**src/rtl/obi_mem_pkg.sv**
```systemverilog
// Shared types and constants for the two-port OBI memory front-end.
package obi_mem_pkg;

   localparam int unsigned ADDR_W = 32;
   localparam int unsigned DATA_W = 32;
   localparam int unsigned BE_W   = 4;

   localparam logic [BE_W-1:0]   IDLE_BE       = 4'b1111;
   localparam logic [DATA_W-1:0] ERR_RDATA_DEF = 32'hDEADBEEF;

   typedef struct packed {
      logic              req;
      logic              we;
      logic [BE_W-1:0]   be;
      logic [ADDR_W-1:0] addr;
      logic [DATA_W-1:0] wdata;
   } obi_req_t;

   typedef struct packed {
      logic              gnt;
      logic              rvalid;
      logic [DATA_W-1:0] rdata;
      logic              err;
   } obi_rsp_t;

   // True when every address bit above the word-count range is zero.
   function automatic logic addr_in_range(input logic [ADDR_W-1:0] addr,
                                          input int unsigned mem_width);
      return (addr >> (mem_width + 2)) == '0;
   endfunction

endpackage

```
**src/rtl/obi_mem_arb2_if.sv**
```systemverilog
// OBI address/response channel between one manager and the memory front-end.
interface obi_mem_if;
   import obi_mem_pkg::*;

   logic              req;
   logic              gnt;
   logic [ADDR_W-1:0] addr;
   logic              we;
   logic [BE_W-1:0]   be;
   logic [DATA_W-1:0] wdata;
   logic              rvalid;
   logic [DATA_W-1:0] rdata;
   logic              err;

   modport master (output req, addr, we, be, wdata,
                   input  gnt, rvalid, rdata, err);

   modport slave  (input  req, addr, we, be, wdata,
                   output gnt, rvalid, rdata, err);

endinterface

```
**src/rtl/obi_mem_arb2_rr_arb2.sv**
```systemverilog
// Two-requester round-robin arbiter; prio names the port that wins a tie.
module rr_arb2 (
   input  logic       clk,
   input  logic       reset,
   input  logic [1:0] req,
   input  logic       accept,
   output logic [1:0] gnt,
   output logic       idx
);

   logic prio;

   // Pick the winner: a lone requester, or prio on a tie.
   always_comb begin
      idx = 1'b0;
      gnt = 2'b00;
      if (req == 2'b11) idx = prio;
      else              idx = req[1];
      if (req[idx]) gnt[idx] = 1'b1;
   end

   // Hand the next tie to the port that was not just served.
   always_ff @(posedge clk or posedge reset) begin
      if (reset)       prio <= 1'b0;
      else if (accept) prio <= ~idx;
   end

endmodule

```
**src/rtl/obi_mem_arb2.sv**
```systemverilog
// Shares one single-port word memory between two OBI managers
// (m0 = instruction fetch, m1 = load/store) with a 1-cycle response.
module obi_mem_arb2
   import obi_mem_pkg::*;
#(
   parameter int unsigned       MEM_WIDTH = 6,
   parameter logic [DATA_W-1:0] ERR_RDATA = ERR_RDATA_DEF
) (
   input  logic              clk,
   input  logic              reset,
   obi_mem_if.slave          m0,
   obi_mem_if.slave          m1,
   output logic              mem_we,
   output logic [BE_W-1:0]   mem_be,
   output logic [ADDR_W-1:0] mem_a,
   output logic [DATA_W-1:0] mem_wd,
   input  logic [DATA_W-1:0] mem_rd,
   input  logic              mem_err
);

   obi_req_t          req_p [2];
   obi_req_t          sel;
   logic [1:0]        gnt;
   logic              idx;
   logic              accept;
   logic              in_range;
   logic              rsp_err;
   logic [DATA_W-1:0] rsp_rdata;

   logic [1:0]        rvalid_q;
   logic [1:0]        err_q;
   logic [DATA_W-1:0] rdata_q [2];

   // Gather both managers' address phases into request structs.
   always_comb begin
      req_p[0].req   = m0.req;
      req_p[0].we    = m0.we;
      req_p[0].be    = m0.be;
      req_p[0].addr  = m0.addr;
      req_p[0].wdata = m0.wdata;
      req_p[1].req   = m1.req;
      req_p[1].we    = m1.we;
      req_p[1].be    = m1.be;
      req_p[1].addr  = m1.addr;
      req_p[1].wdata = m1.wdata;
   end

   rr_arb2 u_arb (
      .clk    (clk),
      .reset  (reset),
      .req    ({req_p[1].req, req_p[0].req}),
      .accept (accept),
      .gnt    (gnt),
      .idx    (idx)
   );

   // Select the granted request and derive the response it will produce.
   always_comb begin
      sel       = req_p[idx];
      accept    = sel.req & gnt[idx];
      in_range  = addr_in_range(sel.addr, MEM_WIDTH);
      rsp_err   = mem_err | ~in_range;
      rsp_rdata = rsp_err ? ERR_RDATA : mem_rd;
   end

   // Route the granted port to the memory; park on a benign pattern when idle.
   always_comb begin
      mem_we = 1'b0;
      mem_be = IDLE_BE;
      mem_a  = '0;
      mem_wd = '0;
      if (accept) begin
         mem_we = sel.we & in_range;
         mem_be = sel.be;
         mem_a  = sel.addr;
         mem_wd = sel.wdata;
      end
   end

   // Response registers: one-cycle rvalid pulse; data and error hold between pulses.
   always_ff @(posedge clk or posedge reset) begin
      if (reset) begin
         rvalid_q <= 2'b00;
         err_q    <= 2'b00;
         for (int p = 0; p < 2; p++) rdata_q[p] <= '0;
      end else begin
         rvalid_q <= 2'b00;
         if (accept) begin
            rvalid_q[idx] <= 1'b1;
            err_q[idx]    <= rsp_err;
            rdata_q[idx]  <= rsp_rdata;
         end
      end
   end

   // Drive the manager-facing response signals.
   always_comb begin
      m0.gnt    = gnt[0];
      m0.rvalid = rvalid_q[0];
      m0.rdata  = rdata_q[0];
      m0.err    = err_q[0];
      m1.gnt    = gnt[1];
      m1.rvalid = rvalid_q[1];
      m1.rdata  = rdata_q[1];
      m1.err    = err_q[1];
   end

endmodule

```
**src/flat_wrapper.sv**
```systemverilog
// flat-port wrapper written by rule: the top's interface ports become plain ports
module obi_mem_arb2_flat import obi_mem_pkg::*;
#(
   parameter int unsigned       MEM_WIDTH = 6,
   parameter logic [DATA_W-1:0] ERR_RDATA = ERR_RDATA_DEF
)
  (clk, reset, mem_we, mem_be, mem_a, mem_wd, mem_rd, mem_err, m0_req, m0_addr, m0_we, m0_be, m0_wdata, m0_gnt, m0_rvalid, m0_rdata, m0_err, m1_req, m1_addr, m1_we, m1_be, m1_wdata, m1_gnt, m1_rvalid, m1_rdata, m1_err);
  obi_mem_if m0_i ();
  obi_mem_if m1_i ();
  input  logic clk;
  input  logic reset;
  output logic mem_we;
  output logic [BE_W-1:0] mem_be;
  output logic [ADDR_W-1:0] mem_a;
  output logic [DATA_W-1:0] mem_wd;
  input  logic [DATA_W-1:0] mem_rd;
  input  logic mem_err;
  input wire logic [$bits(m0_i.req)-1:0] m0_req;
  input wire logic [$bits(m0_i.addr)-1:0] m0_addr;
  input wire logic [$bits(m0_i.we)-1:0] m0_we;
  input wire logic [$bits(m0_i.be)-1:0] m0_be;
  input wire logic [$bits(m0_i.wdata)-1:0] m0_wdata;
  output wire logic [$bits(m0_i.gnt)-1:0] m0_gnt;
  output wire logic [$bits(m0_i.rvalid)-1:0] m0_rvalid;
  output wire logic [$bits(m0_i.rdata)-1:0] m0_rdata;
  output wire logic [$bits(m0_i.err)-1:0] m0_err;
  input wire logic [$bits(m1_i.req)-1:0] m1_req;
  input wire logic [$bits(m1_i.addr)-1:0] m1_addr;
  input wire logic [$bits(m1_i.we)-1:0] m1_we;
  input wire logic [$bits(m1_i.be)-1:0] m1_be;
  input wire logic [$bits(m1_i.wdata)-1:0] m1_wdata;
  output wire logic [$bits(m1_i.gnt)-1:0] m1_gnt;
  output wire logic [$bits(m1_i.rvalid)-1:0] m1_rvalid;
  output wire logic [$bits(m1_i.rdata)-1:0] m1_rdata;
  output wire logic [$bits(m1_i.err)-1:0] m1_err;
  assign m0_i.req = m0_req;
  assign m0_i.addr = m0_addr;
  assign m0_i.we = m0_we;
  assign m0_i.be = m0_be;
  assign m0_i.wdata = m0_wdata;
  assign m0_gnt = m0_i.gnt;
  assign m0_rvalid = m0_i.rvalid;
  assign m0_rdata = m0_i.rdata;
  assign m0_err = m0_i.err;
  assign m1_i.req = m1_req;
  assign m1_i.addr = m1_addr;
  assign m1_i.we = m1_we;
  assign m1_i.be = m1_be;
  assign m1_i.wdata = m1_wdata;
  assign m1_gnt = m1_i.gnt;
  assign m1_rvalid = m1_i.rvalid;
  assign m1_rdata = m1_i.rdata;
  assign m1_err = m1_i.err;
  obi_mem_arb2 #(.MEM_WIDTH(MEM_WIDTH), .ERR_RDATA(ERR_RDATA)) u_core (.clk(clk), .reset(reset), .m0(m0_i), .m1(m1_i), .mem_we(mem_we), .mem_be(mem_be), .mem_a(mem_a), .mem_wd(mem_wd), .mem_rd(mem_rd), .mem_err(mem_err));
endmodule
```
**config.mk**
```make
export PLATFORM = ihp-sg13g2
export DESIGN_NAME = obi_mem_arb2_flat
export DESIGN_NICKNAME = d
export VERILOG_FILES = /design/src/rtl/obi_mem_pkg.sv /design/src/rtl/obi_mem_arb2_if.sv /design/src/rtl/obi_mem_arb2_rr_arb2.sv /design/src/rtl/obi_mem_arb2.sv /design/src/flat_wrapper.sv
export SDC_FILE = /design/constraint.sdc
export NUM_CORES = 1
export LEC_CHECK = 0
export BUFFER_PORTS_ARGS = -buffer_cell sg13g2_buf_4
export CAP_MARGIN = 10
export CORE_MARGIN = 30
export CORE_UTILIZATION = 42
export DETAILED_ROUTE_END_ITERATION = 16
export MAX_ROUTING_LAYER = Metal4
export PLACE_DENSITY = 0.8
export SLEW_MARGIN = 5
export SYNTH_ARGS = -nofsm -noshare
export SYNTH_HDL_FRONTEND = slang
export SYNTH_HIERARCHICAL = 1
export SYNTH_SLANG_ARGS = --single-unit
```
**constraint.sdc**
```tcl
create_clock -name clk -period 1.6 [get_ports clk]
set_input_delay 0.24 -clock clk [delete_from_list [all_inputs] [get_ports clk]]
set_output_delay 0.24 -clock clk [all_outputs]
set_load 0.005 [all_outputs]
```
==> flow_summary.ini, run 1 <==
[outcome]
status = finished, violations left
violations = max-fanout violations, negative setup slack

[placed_design]
placedInstanceArea_sq_mm = 0.0130
dp_slack_ps = -31.1
io_buffers = 313
hpwl_um = 28700
gp_routability_congestion = 0.891

[cts]
numCtsBuffers = 17
root_buffer = buf_8
cts_tree = built
holdBufCountCts = 0
clkTransAtPathRegs_ps = 30
clock-sinks = 69
htree_levels = 4
clock_latency_ps = 300
cts_max_path_buffers = 2

[logic_synthesis]
synth.yosys.seq_area_share = 0.408
syn_nets = 708
ys_seq_elements = 69
yosysUniqueCellTypes = 26
synthCells = 533
synth.area.mux_share = 0.00219
synth_top_area_frac = 0.408
synth_compound_area_frac = 0.170
post_synth_xor_area_fraction = 0
ys_warn_count = 5
synth_top_cell_by_area = dfrbpq_1
syn_area_sq_mm = 0.00829
synth_area_leaders = dfrbpq_1 41%, a22oi_1 12%, nor4_2 12%, inv_1 6.7%, and2_1 3.0%
avgSynthCellArea_sq_um = 15.6
synth_comb_area_leader = simple AND/OR/NAND/NOR gates
synth-simple-area-share = 0.250

[pwr]
power.density_mw_per_mm2 = 374
p_leak_nw = 494
vdd_drop_max_v = 0.0125

[critical_path]
crit_chain = nand2b_1 > buf_1 > and2_2 > inv_8 > nand3_1 > buf_2 > inv_8 > buf_8 > buf_8 > a22oi_1 > inv_1 > buf_4
start_kind = register
ff2ff_setup_slack_ps = -50
cp.arrival_ps = 1480
cp.required_ps = 1360
crit_path_max_fanout = 8
cp_slowest_cell = dfrbpq_2
worstSetupPathType = register to output port
critPathCaptureType = output port
max_stage_delay_ps = 180

[sta]
tightest_slew_ps = 244
slew_viol_final = 0
setup_viol = 70
fin_ws_ps = -121
relSlewSlack = 0.903
rsz0062_at_grt = yes
holdWs_ps = 162
finalHoldViolCount = 0
fin_crit_sh = 1.08
worst_clock_skew_ps = 19.3
fmax_ghz = 0.581
finalCriticalPeriod_ps = 1720
drv_fanout = 1

[route]
wl_per_cell_um = 35.4
routed_wl_um = 33700
ant_nets = 0
first_pass_iters = 4
via_per_inst = 5.65
drtIter0Drc = 415
via_count = 5378
route.detailed.drc = 0

[grt]
grt_first_pass_wirelength_um = 46700
antenna_found_initial = 0
grt_overflow_total = 0
grt_max_degree = 17
grt_pass1_vias = 5668
grtUsageTotal = 0.150

[floorplan]
die_width_um = 201
start_util = 0.423
rows = 37
die_area_sq_mm = 0.0402
die_y_um = 201
taps = 0
core_area_sq_mm = 0.0196
ioPinCount = 314

[layout]
area_growth_pct = 73.3
mostFrequentLayoutCells = 305 x buf_4, 109 x inv_1, 95 x a22oi_1
final_common_cell = buf_4
n_antenna_cell = 0
fin_area_sq_mm = 0.0144
final_nets = 1118
drive_gt1_frac = 0.481

[run]
maxCapViolations = 0

[min_path]
hold_path_class = input port to asynchronous set/reset pin
kinds of logic (layout without fill, tap and decap cells):
| family | count (synthesis) | count (layout) |
|---|---|---|
| AND/OR/NAND/NOR | 166 | 166 |
| buffers and inverters | 160 | 579 |
| AO/OA/AOI/OAI | 137 | 137 |
| flip-flops | 69 | 69 |
| multiplexers | 1 | 1 |
layout make-up:
class | count | area (sq um)
Clock inverter | 11 | 59.9
Multi-Input combinational cell | 304 | 3610
Inverter | 105 | 610
Clock buffer | 17 | 749
Sequential cell | 69 | 3380
Fill cell | 826 | 5230
Timing Repair Buffer | 446 | 5960
path summary, 6_finish.rpt:
kind,startpoint,endpoint,cells after the start
max in group asynchronous,reset,u_core/m1.rdata[8],4
hold / removal,reset,u_core/u_arb/prio,2
setup reg to reg,u_core/u_arb/prio,u_core/u_arb/prio,20
hold reg to reg,u_core/m0.rdata[17],u_core/m0.rdata[17],2
setup / recovery,u_core/u_arb/prio,mem_wd[1],12
min in group clk,mem_rd[26],u_core/m1.rdata[26],3
metal layers:
layer	vias to the layer above	routed length, um	part of all wire	global-route usage
Metal2	2500	16300	0.48	0.248
Metal1	2751	-	-	-
Metal3	127	16500	0.49	0.188
Metal4	0	858	0.025	0.00367
Metal5	-	0	0	-
what timing repair did:
action / 4_1_cts / 5_1_grt
endpoints found under the hold margin: 0 / 0
gates resized for setup: 40 / 27
setup endpoints to repair: 69 / 70
setup buffers: 28 / 5
pin swaps: 13 / 19
cloned: 0 / 0
state kept, by name (all words and copies together) (netlist names):
name               count
u_core/rvalid_q        2
u_core/u_arb/prio      1
u_core/m1.rdata       32
u_core/err_q           2
u_core/m0.rdata       32
stage by stage:
stage	total power [mW]	util	setup TNS (ps)	instances
2_1_floorplan	2.54	-	0	533
3_3_place_gp	3.07	0.663	0	894
3_5_place_dp	3.10	0.663	-97.4	894
4_1_cts	5.33	0.724	-2520	950
5_1_grt	5.54	0.733	-11760	952
6_report	5.37	0.733	-5590	952
cell usage after synthesis:
| cell | instances |
|---|---|
| a21oi_1 | 26 |
| a22oi_1 | 95 |
| and2_1 | 27 |
| and4_1 | 2 |
| buf_1 | 8 |
| buf_16 | 4 |
| buf_2 | 24 |
| buf_4 | 11 |
| buf_8 | 8 |
| dfrbpq_1 | 69 |
| inv_1 | 102 |
| inv_4 | 1 |
| inv_8 | 2 |
| mux2_1 | 1 |
| nand2_1 | 17 |
| nand2b_1 | 1 |
| nand3_1 | 20 |
| nand4_1 | 2 |
| nor2_1 | 25 |
| nor2_2 | 1 |
| nor2b_1 | 8 |
| nor3_1 | 1 |
| nor3_2 | 2 |
| nor4_1 | 14 |
| nor4_2 | 46 |
| o21ai_1 | 16 |
where the power goes:
group	total [mW]	internal [mW]	switching (mW)
logic	1.08	0.603	0.474
registers	2.18	2.17	0.00400
clock network	2.12	1.51	0.605
total	5.37	4.29	1.08
critical path, delay by kind of cell (launching register included):
kind | cells | cell delay, ps
AND/OR/NAND/NOR | 3 | 340
AO/OA/AOI/OAI | 1 | 80
buffers and inverters | 8 | 590
flip-flops | 1 | 180
Power figures use the tool's default switching activity.
==> inputs of run 2 (changes only) <==
--- a/config.mk
+++ b/config.mk
@@ -7,8 +7,10 @@
 export LEC_CHECK = 0
 export BUFFER_PORTS_ARGS = -buffer_cell sg13g2_buf_4
 export CAP_MARGIN = 10
+export CORE_ASPECT_RATIO = 0.8
 export CORE_MARGIN = 30
 export CORE_UTILIZATION = 42
+export CTS_BUF_LIST = sg13g2_buf_2
 export DETAILED_ROUTE_END_ITERATION = 16
 export MAX_ROUTING_LAYER = Metal4
 export PLACE_DENSITY = 0.8
@@ -17,3 +19,4 @@
 export SYNTH_HDL_FRONTEND = slang
 export SYNTH_HIERARCHICAL = 1
 export SYNTH_SLANG_ARGS = --single-unit
+export TNS_END_PERCENT = 20
==> flow_summary.ini, run 2 (synthesis results as in run 1) <==
[sta]
tightest_slew_ps = 245
finalHoldViolCount = 0
rsz0062_at_grt = yes
fmax_ghz = 0.581
relSlewSlack = 0.902
worst_clock_skew_ps = 6.74
finalCriticalPeriod_ps = 1720
fin_crit_sh = 1.08
setup_viol = 69
slew_viol_final = 0
drv_fanout = 1
fin_ws_ps = -120

[route]
drtIter0Drc = 363
via_count = 5536
via_per_inst = 5.90
ant_nets = 0
first_pass_iters = 4
wl_per_cell_um = 37.4
routed_wl_um = 35000
route.detailed.drc = 0

[cts]
clock-sinks = 69
numCtsBuffers = 17
cts_tree = built
clock_latency_ps = 320
root_buffer = buf_2
cts_max_path_buffers = 2
htree_levels = 4
clkTransAtPathRegs_ps = 60

[grt]
grtUsagemetal3 = 0.211
grt_util_metal2 = 0.236
grt_pass1_vias = 5873
grt_max_degree = 17
grt_first_pass_wirelength_um = 48300
antenna_found_initial = 0
use_metal4 = 0.00242
grt-busiest-layer = Metal2
grtUsageTotal = 0.156
grt_overflow_total = 0

[layout]
drive_gt1_frac = 0.491
final_nets = 1104
final_common_cell = buf_4
area_growth_pct = 68.3
mostFrequentLayoutCells = 295 x buf_4, 109 x inv_1, 95 x a22oi_1
n_antenna_cell = 0

[critical_path]
critPathCaptureType = output port
cp.arrival_ps = 1480
r2r-end = u_core/m1.rdata[11]
worstSetupPathType = register to output port
cp.required_ps = 1360
reg2regPathDepth = 10
crit_path_max_fanout = 7
start_kind = register
ff2ff_setup_slack_ps = 90
critPathLaunch = u_core/u_arb/prio
worstReg2RegStart = u_core/u_arb/prio
endpoint = mem_wd[30]

[pwr]
vdd_drop_max_v = 0.00507
total_power_mw = 3.91
sw_frac_of_total = 0.228
combinationalPowerShare = 0.288
p_leak_nw = 513
power.density_mw_per_mm2 = 280
p_sw_mw = 0.891
power_frac_seq = 0.553
clkPwrFrac = 0.160
p_int_mw = 3.01

[placed_design]
io_buffers = 313
dp_slack_ps = -17.5
hpwl_um = 29700
gp_routability_congestion = 0.929

[floorplan]
die_y_um = 186
die_width_um = 217
core_area_sq_mm = 0.0195
rows = 33
start_util = 0.425
die_area_sq_mm = 0.0403
taps = 0
ioPinCount = 314

[min_path]
hold_path_class = input port to asynchronous set/reset pin

[outcome]
violations = max-fanout violations, negative setup slack
status = finished, violations left

[run]
maxCapViolations = 0
-- run 2: how the worst min path moves through the flow --
stage	from	to	slack (ps)	depth (start not counted)
final	reset	u_core/u_arb/prio	130	2
after global routing	reset	u_core/u_arb/prio	70	2
after global placement	u_core/m1.rdata[8]	u_core/m1.rdata[8]	280	2
after CTS	reset	u_core/u_arb/prio	110	2
after floorplan	u_core/m0.rdata[14]	u_core/m0.rdata[14]	270	2
after detailed placement	u_core/m0.rdata[24]	u_core/m0.rdata[24]	280	2
-- run 2: power groups by stage --
stage / clock [mW] / combinational (mW) / sequential, mW
global placement: 0 / 0.872 / 2.19
CTS: 0.634 / 1.02 / 2.16
global route: 0.701 / 1.19 / 2.15
finish: 0.624 / 1.12 / 2.16
detailed placement: 0 / 0.896 / 2.19
floorplan: 0 / 0.344 / 2.19
-- run 2: critical path: stages, from the launching register on --
cell and delay [ps]:
dfrbpq_2 200, nand2b_1 80, and2_2 170, nand3_1 170
inv_4 120, buf_16 110, buf_8 70, a22oi_1 80
inv_1 80, buf_8 90
-- run 2: layout make-up --
cell class                 instances  area, sq um
inverter                         105          610
sequential                        69         3380
fill                             802         5560
clock inverter                    11         59.9
clock buffer                      17          154
timing repair buffer             432         6150
multi-input combinational        304         3600
-- run 2: layer usage --
| layer | vias up | routed length (um) |
|---|---|---|
| Metal3 | 233 | 18700 |
| Metal2 | 2593 | 14900 |
| Metal5 | - | 0 |
| Metal4 | 0 | 1450 |
| Metal1 | 2710 | - |
-- run 2: repair_timing --
| item | in CTS | in global routing |
|---|---|---|
| cloned | 0 | 0 |
| hold buffers | 0 | 0 |
| setup buffers | 16 | 3 |
| endpoints found under the setup margin | 69 | 75 |
| pin swaps | 21 | 31 |
| resized for setup | 65 | 40 |
-- run 2: per-stage QoR --
| step | hold slack (ps) | instances | cell area, sq um | setup TNS, ps | util |
|---|---|---|---|---|---|
| after global placement | 278 | 892 | 12900 | 0 | 0.662 |
| after detailed placement | 283 | 892 | 12900 | -27.2 | 0.662 |
| after CTS | 111 | 936 | 13700 | -3970 | 0.700 |
| after floorplan | 270 | 533 | 8290 | 0 | - |
| final | 126 | 938 | 14000 | -4960 | 0.715 |
| after global routing | 71.9 | 938 | 14000 | -14210 | 0.715 |
